`config.mk`:
```
export PLATFORM = asap7
export DESIGN_NAME = ika87ad_opfetch
export DESIGN_NICKNAME = d
export VERILOG_FILES = /design/src/rtl/ika87ad_opfetch.sv
export SDC_FILE = /design/constraint.sdc
export NUM_CORES = 1
export LEC_CHECK = 0
export CAP_MARGIN = 20
export CORE_MARGIN = 1.2
export CORE_UTILIZATION = 61
export CORNER = BC
export DETAILED_ROUTE_END_ITERATION = 10
export DONT_BUFFER_PORTS = 1
export PLACE_DENSITY = 0.82
export SLEW_MARGIN = 5
export SYNTH_ARGS = -nofsm -noshare
export SYNTH_HDL_FRONTEND = slang
export SYNTH_SLANG_ARGS = --single-unit
```
`constraint.sdc`:
```
# times in ps, capacitances in fF
create_clock -name i_EMUCLK -period 446 [get_ports i_EMUCLK]
set_clock_uncertainty 20 [all_clocks]
set_input_delay 44.6 -clock i_EMUCLK [delete_from_list [all_inputs] [get_ports i_EMUCLK]]
set_output_delay 44.6 -clock i_EMUCLK [all_outputs]
set_load 2 [all_outputs]
```
`src/rtl/ika87ad_opfetch.sv`:
```
// Opcode fetch front-end: bus fetch with one-level prefix paging, skip tagging and
// optional interrupt-opcode injection (enabled by defining IKA87AD_OPFETCH_IRQ_INJECT_EN).
module ika87ad_opfetch (
    input  logic       i_EMUCLK,
    input  logic       i_RESET_n,
    input  logic       i_MCUCLK_PCEN,
    input  logic       i_FETCH_REQ,
    output logic       o_BUS_RD,
    input  logic [7:0] i_BUS_DATA,
    input  logic       i_BUS_VALID,
    output logic       o_PC_INC,
    input  logic       i_SKIP,
    output logic       o_SKIP_CLR,
    input  logic       i_IRQ_PEND,
    output logic       o_IRQ_ACK,
    output logic [7:0] o_OPCODE,
    output logic [2:0] o_OPCODE_PAGE,
    output logic       o_OP_SKIPPED,
    output logic       o_OP_VALID,
    input  logic       i_OP_ACK
);
    localparam logic [7:0] IRQ_OPCODE = 8'h73;

    typedef enum logic [1:0] {IDLE, FETCH1, FETCH2, HOLD} state_t;

    state_t     state, state_nxt;
    logic [7:0] opcode, opcode_nxt;
    logic [2:0] page, page_nxt;
    logic       skipped, skipped_nxt;
    logic       injected, injected_nxt;
    logic       start, byte_take, ack_take, pc_inc;
    logic [2:0] page_in;

    function automatic logic [2:0] prefix_page(input logic [7:0] b);
        case (b)
            8'h48:   return 3'd1;
            8'h60:   return 3'd2;
            8'h64:   return 3'd3;
            8'h70:   return 3'd4;
            8'h74:   return 3'd5;
            default: return 3'd0;
        endcase
    endfunction

    assign page_in   = prefix_page(i_BUS_DATA);
    assign byte_take = i_MCUCLK_PCEN & i_BUS_VALID;
    assign ack_take  = i_MCUCLK_PCEN & i_OP_ACK & (state == HOLD);

    always_comb begin
        state_nxt    = state;
        opcode_nxt   = opcode;
        page_nxt     = page;
        skipped_nxt  = skipped;
        injected_nxt = injected;
        pc_inc       = 1'b0;
        start        = 1'b0;
        case (state)
            IDLE: start = i_MCUCLK_PCEN & i_FETCH_REQ;
            FETCH1: begin
                if (byte_take) begin
                    pc_inc = 1'b1;
                    if (page_in != 3'd0) begin
                        page_nxt  = page_in;
                        state_nxt = FETCH2;
                    end else begin
                        opcode_nxt = i_BUS_DATA;
                        page_nxt   = 3'd0;
                        state_nxt  = HOLD;
                    end
                end
            end
            // Second byte is always the opcode, even if it looks like a prefix.
            FETCH2: begin
                if (byte_take) begin
                    pc_inc     = 1'b1;
                    opcode_nxt = i_BUS_DATA;
                    state_nxt  = HOLD;
                end
            end
            HOLD: begin
                if (ack_take) begin
                    state_nxt = IDLE;
                    start     = i_FETCH_REQ;
                end
            end
            default: state_nxt = IDLE;
        endcase

        if (start) begin
            skipped_nxt  = i_SKIP;
            injected_nxt = 1'b0;
            state_nxt    = FETCH1;
`ifdef IKA87AD_OPFETCH_IRQ_INJECT_EN
            // A pending skip wins: the skipped instruction is fetched before any injection.
            if (i_IRQ_PEND && !i_SKIP) begin
                injected_nxt = 1'b1;
                opcode_nxt   = IRQ_OPCODE;
                page_nxt     = 3'd0;
                state_nxt    = HOLD;
            end
`endif
        end
    end

    always_ff @(posedge i_EMUCLK) begin
        if (!i_RESET_n) begin
            state    <= IDLE;
            opcode   <= 8'h00;
            page     <= 3'd0;
            skipped  <= 1'b0;
            injected <= 1'b0;
        end else if (i_MCUCLK_PCEN) begin
            state    <= state_nxt;
            opcode   <= opcode_nxt;
            page     <= page_nxt;
            skipped  <= skipped_nxt;
            injected <= injected_nxt;
        end
    end

    assign o_BUS_RD      = (state == FETCH1) | (state == FETCH2);
    assign o_PC_INC      = i_RESET_n & pc_inc;
    assign o_SKIP_CLR    = i_RESET_n & ack_take & skipped;
    assign o_OPCODE      = opcode;
    assign o_OPCODE_PAGE = page;
    assign o_OP_SKIPPED  = skipped;
    assign o_OP_VALID    = (state == HOLD);

`ifdef IKA87AD_OPFETCH_IRQ_INJECT_EN
    assign o_IRQ_ACK = i_RESET_n & ack_take & injected;
`else
    logic unused_irq;
    assign unused_irq = i_IRQ_PEND ^ injected;
    assign o_IRQ_ACK  = 1'b0;
`endif

endmodule

```
==> results.sh, run 1 <==
export IMPL_use_m4=0.0407
export IMPL_antenna_diode_count=0
export IMPL_final_nets=116
export IMPL_grt_max_degree=15
export IMPL_grt_first_pass_wirelength_um=323
export IMPL_synth_nets=113
export IMPL_dr_wl_m3_um=81
export IMPL_wl_m4_um=34
export IMPL_syn_inst=97
export IMPL_insertion_delay_ps=30
export IMPL_critical_path_class="flip-flop to primary output"
export IMPL_setup_viol=0
export IMPL_ios=33
export IMPL_place_area_um2=11.8
export IMPL_cap_violations=0
export IMPL_rsz0062_at_grt="false"
export IMPL_hold_viol=0
export IMPL_busiest_layer="M2"
export IMPL_die_h_um=6.71
export IMPL_drt_initial_drc_count=36
export IMPL_die_area_um2=45.0
export IMPL_coreArea_um2=17.3
export IMPL_fillers=93
export IMPL_yosys_warnings=1
export IMPL_overflow=0
export IMPL_synth_seq_cells=14
export IMPL_relSlewSlack=0.760
export IMPL_final_area_um2=12.2
export IMPL_seq_area_um2=4.08
export IMPL_ys_types=23
export IMPL_worstPathMaxFanout=11
export IMPL_cts_resized_gates=0
export IMPL_clkTransAtPathRegs_ps=18
export IMPL_dr_pass1_iters=4
export IMPL_tns_ps=0
export IMPL_start_kind="flip-flop"
export IMPL_synth_top_cell_area_share=0.360
export IMPL_ys_async_sr_fraction=0
export IMPL_p_per_area_nw_per_um2=7580
export IMPL_antenna_left=0
export IMPL_syn_avg_cell_area_um2=0.117
export IMPL_synth_area_um2=11.3
export IMPL_fmax_mhz=3670
export IMPL_worst_pin_slew_ps=76.7
export IMPL_multi_input_area_um2=5.90
export IMPL_numCtsBuffers=3
export IMPL_period_share=0.611
export IMPL_end_kind="primary output"
export IMPL_synth_most_common_cell="INVx1"
export IMPL_routed_via_density=6.16
export IMPL_slew_viol_final=0
export IMPL_cts_root_buf="BUFx2"
export IMPL_clock_path_buffers=2
export IMPL_synthTopCellsByArea="DFFHQNx1 (36%), OA211x2 (12%), INVx1 (7.7%), OR3x1 (7.7%), NAND2x1 (6.9%)"
export IMPL_cts_tree="built"
export IMPL_grtUsagem3=0.0999
export IMPL_grtUsageTotal=0.0580
export IMPL_yosysSeqAreaShare=0.360
export IMPL_die_w_um=6.71
export IMPL_start_util=0.656
export IMPL_p_leak_nw=7.09
export IMPL_std_cell_rows=15
export IMPL_wl_per_cell_um=1.56
export IMPL_arrival_ps=208
export IMPL_outcome="finished, final reports clean"
export IMPL_required_ps=381
export IMPL_drive_gt1_frac=0.255
export IMPL_wl_um=200
export IMPL_cts_setup_buffers=0
export IMPL_ir_drop_v=0.00194
export IMPL_use_m2=0.119
export IMPL_ys_flop_type="DFFHQNx1"
export IMPL_routedLengthm2_um=66
export IMPL_dpl_hpwl_um=158
export IMPL_portBuffers=0
export IMPL_drc=0
export IMPL_syn_to_final_growth_pct=7.72
export IMPL_yosys_area_top_type="DFFHQNx1"
export IMPL_ys_top_cells_by_count="INVx1 (20), DFFHQNx1 (14), OA211x2 (12)"
export IMPL_holdCritPathClass="input port to flip-flop"
export IMPL_cts_sinks=14
export IMPL_fin_crit_ps=273
export IMPL_htreeDepth=1
export IMPL_routed_via_count=788
export IMPL_grt_pass1_vias=758
export IMPL_gp_congestion=0.470
## sequential cells by signal (all words and copies together), names as in the netlist
register and flops:
o_OP_SKIPPED 1, o_OPCODE_PAGE 3, state 2, o_OPCODE 8
## cells by family after synthesis
logic type,after synthesis,synth area share
other,1,0.00386
AND/OR/NAND/NOR,34,0.287
XOR/XNOR,1,0.0154
AO/OA/AOI/OAI,22,0.219
flip-flops,14,0.360
buffers and inverters,25,0.115
## worst max-delay path, cell delays in order, from the launching register on
cell	delay [ps]
DFFHQNx1	67
XOR2x1	34
NAND3x1	41
INVx1	15
AND2x2	19
## repair_timing
action                                  CTS  global route
endpoints found under the setup margin    0             0
hold buffers                              1             1
hold endpoints to repair                  3             1
## cell usage in the layout (no fill, tap or decap)
master    synthesis  layout
AND3x1            2       2
OA21x2            4       4
AOI211x1          1       1
NAND3x1           2       2
OAI21x1           1       1
NAND2x1           9       9
AOI21x1           1       1
AND5x1            1       1
XOR2x1            1       1
AND2x2            2       2
NOR2x1            4       4
DFFHQNx1         14      14
OR3x1            10      10
BUFx2             3       5
INVx2             1       1
OA211x2          12      12
TIELOx1           1       1
OR4x1             2       2
AND4x1            1       1
INVx1            20      20
AO21x1            3       3
NOR2x2            1       1
## final timing paths
| kind | startpoint | end | slack [ps] | depth (start not counted) |
|---|---|---|---|---|
| worst max-delay path | state[1]$_SDFFE_PN0P_ | o_PC_INC | 173 | 4 |
| worst min-delay path | i_RESET_n | o_OPCODE[6]$_SDFFE_PN0P_ | 2 | 2 |
| worst max register to register | state[1]$_SDFFE_PN0P_ | o_OPCODE[4]$_SDFFE_PN0P_ | 228 | 4 |
| worst min register to register | o_OPCODE[6]$_SDFFE_PN0P_ | o_OPCODE[6]$_SDFFE_PN0P_ | 33 | 2 |
## metrics by stage
stage               total power, mW  cells  setup slack, ps   util  hold WS, ps
CTS                          0.0925    127              172  0.702         1.16
floorplan                    0.0707     97              241      -         30.8
global route                 0.0951    128              164  0.706         1.28
detailed placement           0.0702    123              208  0.685         26.1
global placement             0.0700    123              208  0.685         26.3
finish                       0.0925    128              173  0.706         2.23
## cell type report
type                       instances  share of cell area
clock buffer                       3              0.0179
tap                               30              0.0717
tie                                1             0.00358
timing repair buffer               2              0.0119
multi-input combinational         57               0.484
inverter                          21              0.0765
sequential                        14               0.335
## report_power, final
group	total [mW]	switching, mW	internal, mW
Clock	0.0236	0.0144	0.00915
Sequential	0.0532	0.00230	0.0509
Combinational	0.0157	0.00827	0.00743
Total	0.0925	0.0250	0.0675
## routing by layer
| metal | vias up | share of wire |
|---|---|---|
| M4 | 19 | 0.17 |
| M1 | 323 | - |
| M5 | 0 | 0.090 |
| M7 | - | 0 |
| M6 | 0 | 0 |
| M2 | 387 | 0.33 |
| M3 | 59 | 0.41 |
No activity file was read; power rests on OpenSTA's default activity.
==> run 2: changes to the inputs <==
Settings changed: ABC_AREA from default to 1, CORE_UTILIZATION 61 to 55, PLACE_DENSITY 0.82 to 0.79.
Clock period 446 ps to 240 ps, I/O delays scaled along.
==> results.sh, run 2 <==
export IMPL_std_cell_rows=17
export IMPL_die_area_um2=53.1
export IMPL_routed_via_count=1037
export IMPL_dr_pass1_iters=4
export IMPL_outcome="finished, final reports clean"
export IMPL_syn_avg_cell_area_um2=0.116
export IMPL_cap_violations=0
export IMPL_slew_viol_final=0
export IMPL_holdCritPathClass="input port to flip-flop"
export IMPL_antenna_diode_count=0
export IMPL_period_share=0.922
export IMPL_cts_root_buf="BUFx2"
export IMPL_grt_pass1_vias=1094
export IMPL_insertion_delay_ps=32
export IMPL_cts_sinks=14
export IMPL_dr_wl_m3_um=129
export IMPL_drive_gt1_frac=0.387
export IMPL_yosys_area_top_type="DFFHQNx1"
export IMPL_synth_fa_ha_area_frac=0
export IMPL_hold_ws_ps=1.71
export IMPL_ios=33
export IMPL_overflow=0
export IMPL_layout_commonest_cell="BUFx2"
export IMPL_start_kind="flip-flop"
export IMPL_worstPathMaxFanout=10
export IMPL_pwr_share_seq=0.457
export IMPL_intPower_mw=0.146
export IMPL_coreArea_um2=22.1
export IMPL_final_util=0.758
export IMPL_synth_comb_area_leader="simple AND/OR/NAND/NOR gates"
export IMPL_antenna_left=0
export IMPL_synth_most_common_cell="INVx1"
export IMPL_critical_path_class="flip-flop to flip-flop"
export IMPL_ys_async_sr_fraction=0
export IMPL_grtUsageTotal=0.0709
export IMPL_clock_path_buffers=2
export IMPL_die_h_um=7.29
export IMPL_dpl_hpwl_um=187
export IMPL_tns_ps=0
export IMPL_synth_simple_area_share=0.309
export IMPL_largest_reg_flops=8
export IMPL_pwr_share_clk=0.279
export IMPL_end_kind="flip-flop"
export IMPL_syn_to_final_growth_pct=27.3
export IMPL_wl_um=273
export IMPL_portBuffers=0
export IMPL_p_leak_nw=9.93
export IMPL_power_mw=0.213
export IMPL_htreeDepth=1
export IMPL_routedLengthm2_um=81
export IMPL_synthTopCellsByArea="DFFHQNx1 (31%), NOR2x1 (12%), OAI21x1 (9.8%), INVx1 (8.7%), AOI21x1 (7.1%)"
export IMPL_synth_area_um2=13.1
export IMPL_share_comb_of_total_power=0.264
export IMPL_synth_top_cell_area_share=0.311
export IMPL_synth_seq_cells=14
export IMPL_numCtsBuffers=3
export IMPL_die_w_um=7.29
export IMPL_required_ps=246
export IMPL_fmax_mhz=4520
export IMPL_wl_per_cell_um=1.48
export IMPL_cts_tree="built"
export IMPL_ir_drop_v=0.00426
export IMPL_drt_initial_drc_count=31
export IMPL_relSlewSlack=0.845
export IMPL_grt_first_pass_wirelength_um=463
export IMPL_ys_flop_type="DFFHQNx1"
export IMPL_yosys_warnings=1
export IMPL_p_sw_frac=0.315
export IMPL_ys_top_cells_by_count="INVx1 (26), NOR2x1 (18), DFFHQNx1 (14)"
export IMPL_worst_pin_slew_ps=49.6
export IMPL_routed_via_density=5.64
export IMPL_synth_compound_area_frac=0.231
export IMPL_p_per_area_nw_per_um2=12800
export IMPL_setup_viol=0
export IMPL_syn_inst=113
export IMPL_fin_crit_ps=221
export IMPL_yosysSeqAreaShare=0.311
export IMPL_gp_congestion=0.487
export IMPL_top_layer="M5"
export IMPL_ys_types=25
export IMPL_start_util=0.596
export IMPL_synth_nets=129
export IMPL_p_switching_mw=0.0671
export IMPL_grt_max_degree=11
export IMPL_final_nets=167
export IMPL_synth_xor_area_frac=0.0244
export IMPL_clkTransAtPathRegs_ps=20
export IMPL_drc=0
export IMPL_final_cell_mix="BUFx2 (38), INVx1 (26), NOR2x1 (18), DFFHQNx1 (14), OAI21x1 (11)"
export IMPL_wl_m4_um=33
export IMPL_hold_viol=0
export IMPL_rsz0062_at_grt="false"
export IMPL_arrival_ps=228
-- run 2: cell families (layout without fill, tap and decap cells) --
group                     count (synthesis)  in the layout
and+or+nand+nor                          41             41
buffers and inverters                    30             67
AOI/OAI and AO/OA                        25             25
DFF                                      14             14
xor gates and xnor gates                  2              2
other                                     1              1
-- run 2: path summary, 6_finish.rpt --
kind	endpoint	cells after the start	start	slack (ps)
hold reg to reg	o_OPCODE_PAGE[0]$_SDFFE_PN0P_	1	o_OPCODE_PAGE[0]$_SDFFE_PN0P_	24
hold / removal	o_OPCODE_PAGE[0]$_SDFFE_PN0P_	4	i_BUS_DATA[7]	2
setup / recovery	o_OPCODE[7]$_SDFFE_PN0P_	7	state[1]$_SDFFE_PN0P_	19
setup reg to reg	o_OPCODE[7]$_SDFFE_PN0P_	7	state[1]$_SDFFE_PN0P_	19
-- run 2: power by group through the flow --
| stage | Combinational [mW] | Clock (mW) | Sequential (mW) |
|---|---|---|---|
| after floorplan | 0.0419 | 0 | 0.101 |
| after detailed placement | 0.0411 | 0 | 0.101 |
| after CTS | 0.0560 | 0.0577 | 0.0975 |
| final | 0.0564 | 0.0594 | 0.0975 |
| after global placement | 0.0406 | 0 | 0.101 |
| after global routing | 0.0596 | 0.0614 | 0.0977 |
-- run 2: timing repair --
item,in CTS,in global routing
hold endpoints to repair,14,0
setup buffers,0,0
setup endpoints to repair,0,0
gates resized for setup,0,0
hold buffers,35,0
-- run 2: per-layer routing --
layer | GRT usage | up-vias
M1 | - | 420
M2 | 0.122 | 513
M3 | 0.149 | 74
M4 | 0.0333 | 30
M5 | 0.0433 | 0
M6 | 0 | 0
M7 | 0 | -
-- run 2: cell type report --
class                           count  area, µm²
Sequential cell                    14       4.08
Clock buffer                        4      0.335
Inverter                           26       1.14
Timing Repair Buffer               37       2.73
Fill cell                         113       5.34
Multi-Input combinational cell     68       7.41
Tie cell                            1     0.0437
Tap cell                           34      0.991
-- run 2: critical path, stage by stage, from the launching register on --
cell and delay [ps]:
DFFHQNx1 55, XOR2x2 40, NAND2x2 13, AOI21x1 22, BUFx3 27, OAI21x1 13, NOR2x2 8, BUFx2 13
-- run 2: stage by stage --
stage          worst slack [ps]  area [µm²]  std cells
3_3_place_gp               31.3        13.8        145
2_1_floorplan              47.4        13.1        113
5_1_grt                    11.4        16.7        184
3_5_place_dp               29.9        13.8        145
6_report                   18.8        16.7        184
4_1_cts                    19.5        16.7        184
==> run 3: changes to the inputs <==
Settings changed: CORE_UTILIZATION 55 to 61, PLACE_DENSITY 0.79 to 0.82.
Clock period 240 ps to 275 ps, I/O delays scaled along.
==> results.sh, run 3 (synthesized netlist as in run 2, its figures left out) <==
export IMPL_grt_first_pass_wirelength_um=404
export IMPL_antenna_diode_count=0
export IMPL_period_share=0.839
export IMPL_pwr_share_clk=0.278
export IMPL_grtUsagem3=0.126
export IMPL_holdCritPathClass="input port to flip-flop"
export IMPL_dr_wl_m3_um=115
export IMPL_numCtsBuffers=3
export IMPL_clock_path_buffers=2
export IMPL_busiest_layer="M3"
export IMPL_critical_path_class="flip-flop to flip-flop"
export IMPL_cp_num_buf_inv=2
export IMPL_arrival_ps=241
export IMPL_hold_buffers=18
export IMPL_wl_m4_um=25
export IMPL_dr_pass1_iters=2
export IMPL_coreArea_um2=19.8
export IMPL_place_area_um2=13.7
export IMPL_portBuffers=0
export IMPL_pwr_share_seq=0.484
export IMPL_drive_gt1_frac=0.308
export IMPL_htreeDepth=1
export IMPL_relSlewSlack=0.790
export IMPL_fmax_mhz=4330
export IMPL_start_util=0.663
export IMPL_dpl_hpwl_um=179
export IMPL_cts_setup_buffers=0
export IMPL_antenna_left=0
export IMPL_cts_resized_gates=0
export IMPL_clkTransAtPathRegs_ps=19
export IMPL_ir_drop_v=0.00490
export IMPL_required_ps=286
export IMPL_p_switching_mw=0.0542
export IMPL_cts_root_buf="BUFx2"
export IMPL_cpPeakStageDelay_ps=56
export IMPL_largest_reg_flops=8
export IMPL_intPower_mw=0.124
export IMPL_critPathMostFrequentCell="NOR2x1"
export IMPL_cts_sinks=14
export IMPL_worst_pin_slew_ps=67.1
export IMPL_cts_tree="built"
export IMPL_start_kind="flip-flop"
export IMPL_slew_viol_final=0
export IMPL_overflow=0
export IMPL_end_kind="flip-flop"
export IMPL_final_area_um2=15.4
export IMPL_grt_max_degree=11
export IMPL_gp_congestion=0.473
export IMPL_grt_pass1_vias=963
export IMPL_use_m4=0.0267
export IMPL_die_area_um2=49.6
export IMPL_p_per_area_nw_per_um2=11500
export IMPL_path_cells="XOR2x2 > NAND2x2 > AOI21x1 > INVx1 > NOR2x1 > NOR2x1 > BUFx2"
export IMPL_use_m2=0.114
export IMPL_final_nets=150
export IMPL_fin_crit_ps=231
export IMPL_routedLengthm2_um=78
export IMPL_drt_initial_drc_count=10
export IMPL_fillers=89
export IMPL_rsz0062_at_grt="false"
export IMPL_routed_via_density=5.95
export IMPL_hold_viol=0
export IMPL_share_comb_of_total_power=0.239
export IMPL_final_cell_mix="INVx1 (26), BUFx2 (22), NOR2x1 (18), DFFHQNx1 (14), OAI21x1 (11)"
export IMPL_seq_area_um2=4.08
export IMPL_die_h_um=7.04
export IMPL_multi_input_area_um2=7.41
export IMPL_outcome="finished, final reports clean"
export IMPL_setup_viol=0
export IMPL_critPathTopFamily="flip-flops"
export IMPL_insertion_delay_ps=31
export IMPL_p_leak_nw=8.83
export IMPL_cpMaxStageDelayCell="DFFHQNx1"
export IMPL_std_cell_rows=16
export IMPL_routed_via_count=982
export IMPL_grtUsageTotal=0.0641
export IMPL_die_w_um=7.04
export IMPL_layout_commonest_cell="INVx1"
export IMPL_drc=0
export IMPL_p_sw_frac=0.305
export IMPL_syn_to_final_growth_pct=17.3
export IMPL_wl_um=249
export IMPL_tns_ps=0
export IMPL_worstPathMaxFanout=10
export IMPL_wl_per_cell_um=1.51
export IMPL_ios=33
export IMPL_cap_violations=0
[run 3: cell count changes in the layout (fill, tap and decap cells not counted)]
cell	change
BUFx2	-16
BUFx3	-1
[run 3: power by group through the flow]
stage / sequential, mW / combinational [mW] / clock, mW
finish: 0.0860 / 0.0424 / 0.0493
global route: 0.0862 / 0.0445 / 0.0520
CTS: 0.0860 / 0.0421 / 0.0496
detailed placement: 0.0889 / 0.0340 / 0
global placement: 0.0889 / 0.0336 / 0
floorplan: 0.0878 / 0.0366 / 0
[run 3: path summary, 6_finish.rpt]
| kind | from | to | slack (ps) | cells after the start |
|---|---|---|---|---|
| max reg2reg | state[0]$_SDFFE_PN0P_ | o_OPCODE[0]$_SDFFE_PN0P_ | 44 | 7 |
| min | i_FETCH_REQ | state[0]$_SDFFE_PN0P_ | 0.4 | 4 |
| max | state[0]$_SDFFE_PN0P_ | o_OPCODE[0]$_SDFFE_PN0P_ | 44 | 7 |
| min reg2reg | o_OPCODE_PAGE[0]$_SDFFE_PN0P_ | o_OPCODE_PAGE[0]$_SDFFE_PN0P_ | 24 | 1 |
[run 3: cell type report]
type	count	area share
Tie cell	1	0.00284
Tap cell	32	0.0605
Sequential cell	14	0.265
Clock buffer	4	0.0218
Inverter	26	0.0738
Multi-Input combinational cell	68	0.481
Timing Repair Buffer	20	0.0956
[run 3: per-layer routing]
| metal | share of wire | vias to the layer above |
|---|---|---|
| M6 | 0 | 0 |
| M7 | 0 | - |
| M5 | 0.12 | 0 |
| M3 | 0.46 | 64 |
| M1 | - | 386 |
| M2 | 0.31 | 502 |
| M4 | 0.10 | 30 |
[run 3: per-stage QoR]
step                hold WS, ps  total power [mW]  worst slack (ps)  instances   util
floorplan                  11.9             0.124              82.4        113      -
global placement           8.46             0.122              54.4        142  0.690
detailed placement         8.86             0.123              52.8        142  0.690
CTS                       0.109             0.178              47.0        164  0.774
global route              0.620             0.183              38.7        165  0.777
finish                    0.361             0.178              44.2        165  0.777
[run 3: worst reg2reg max path, stage delays in order, from the launching register on]
cell and delay, ps:
DFFHQNx1 56, XOR2x2 40, NAND2x2 14, AOI21x1 37, INVx1 27, NOR2x1 13
NOR2x1 10, BUFx2 14
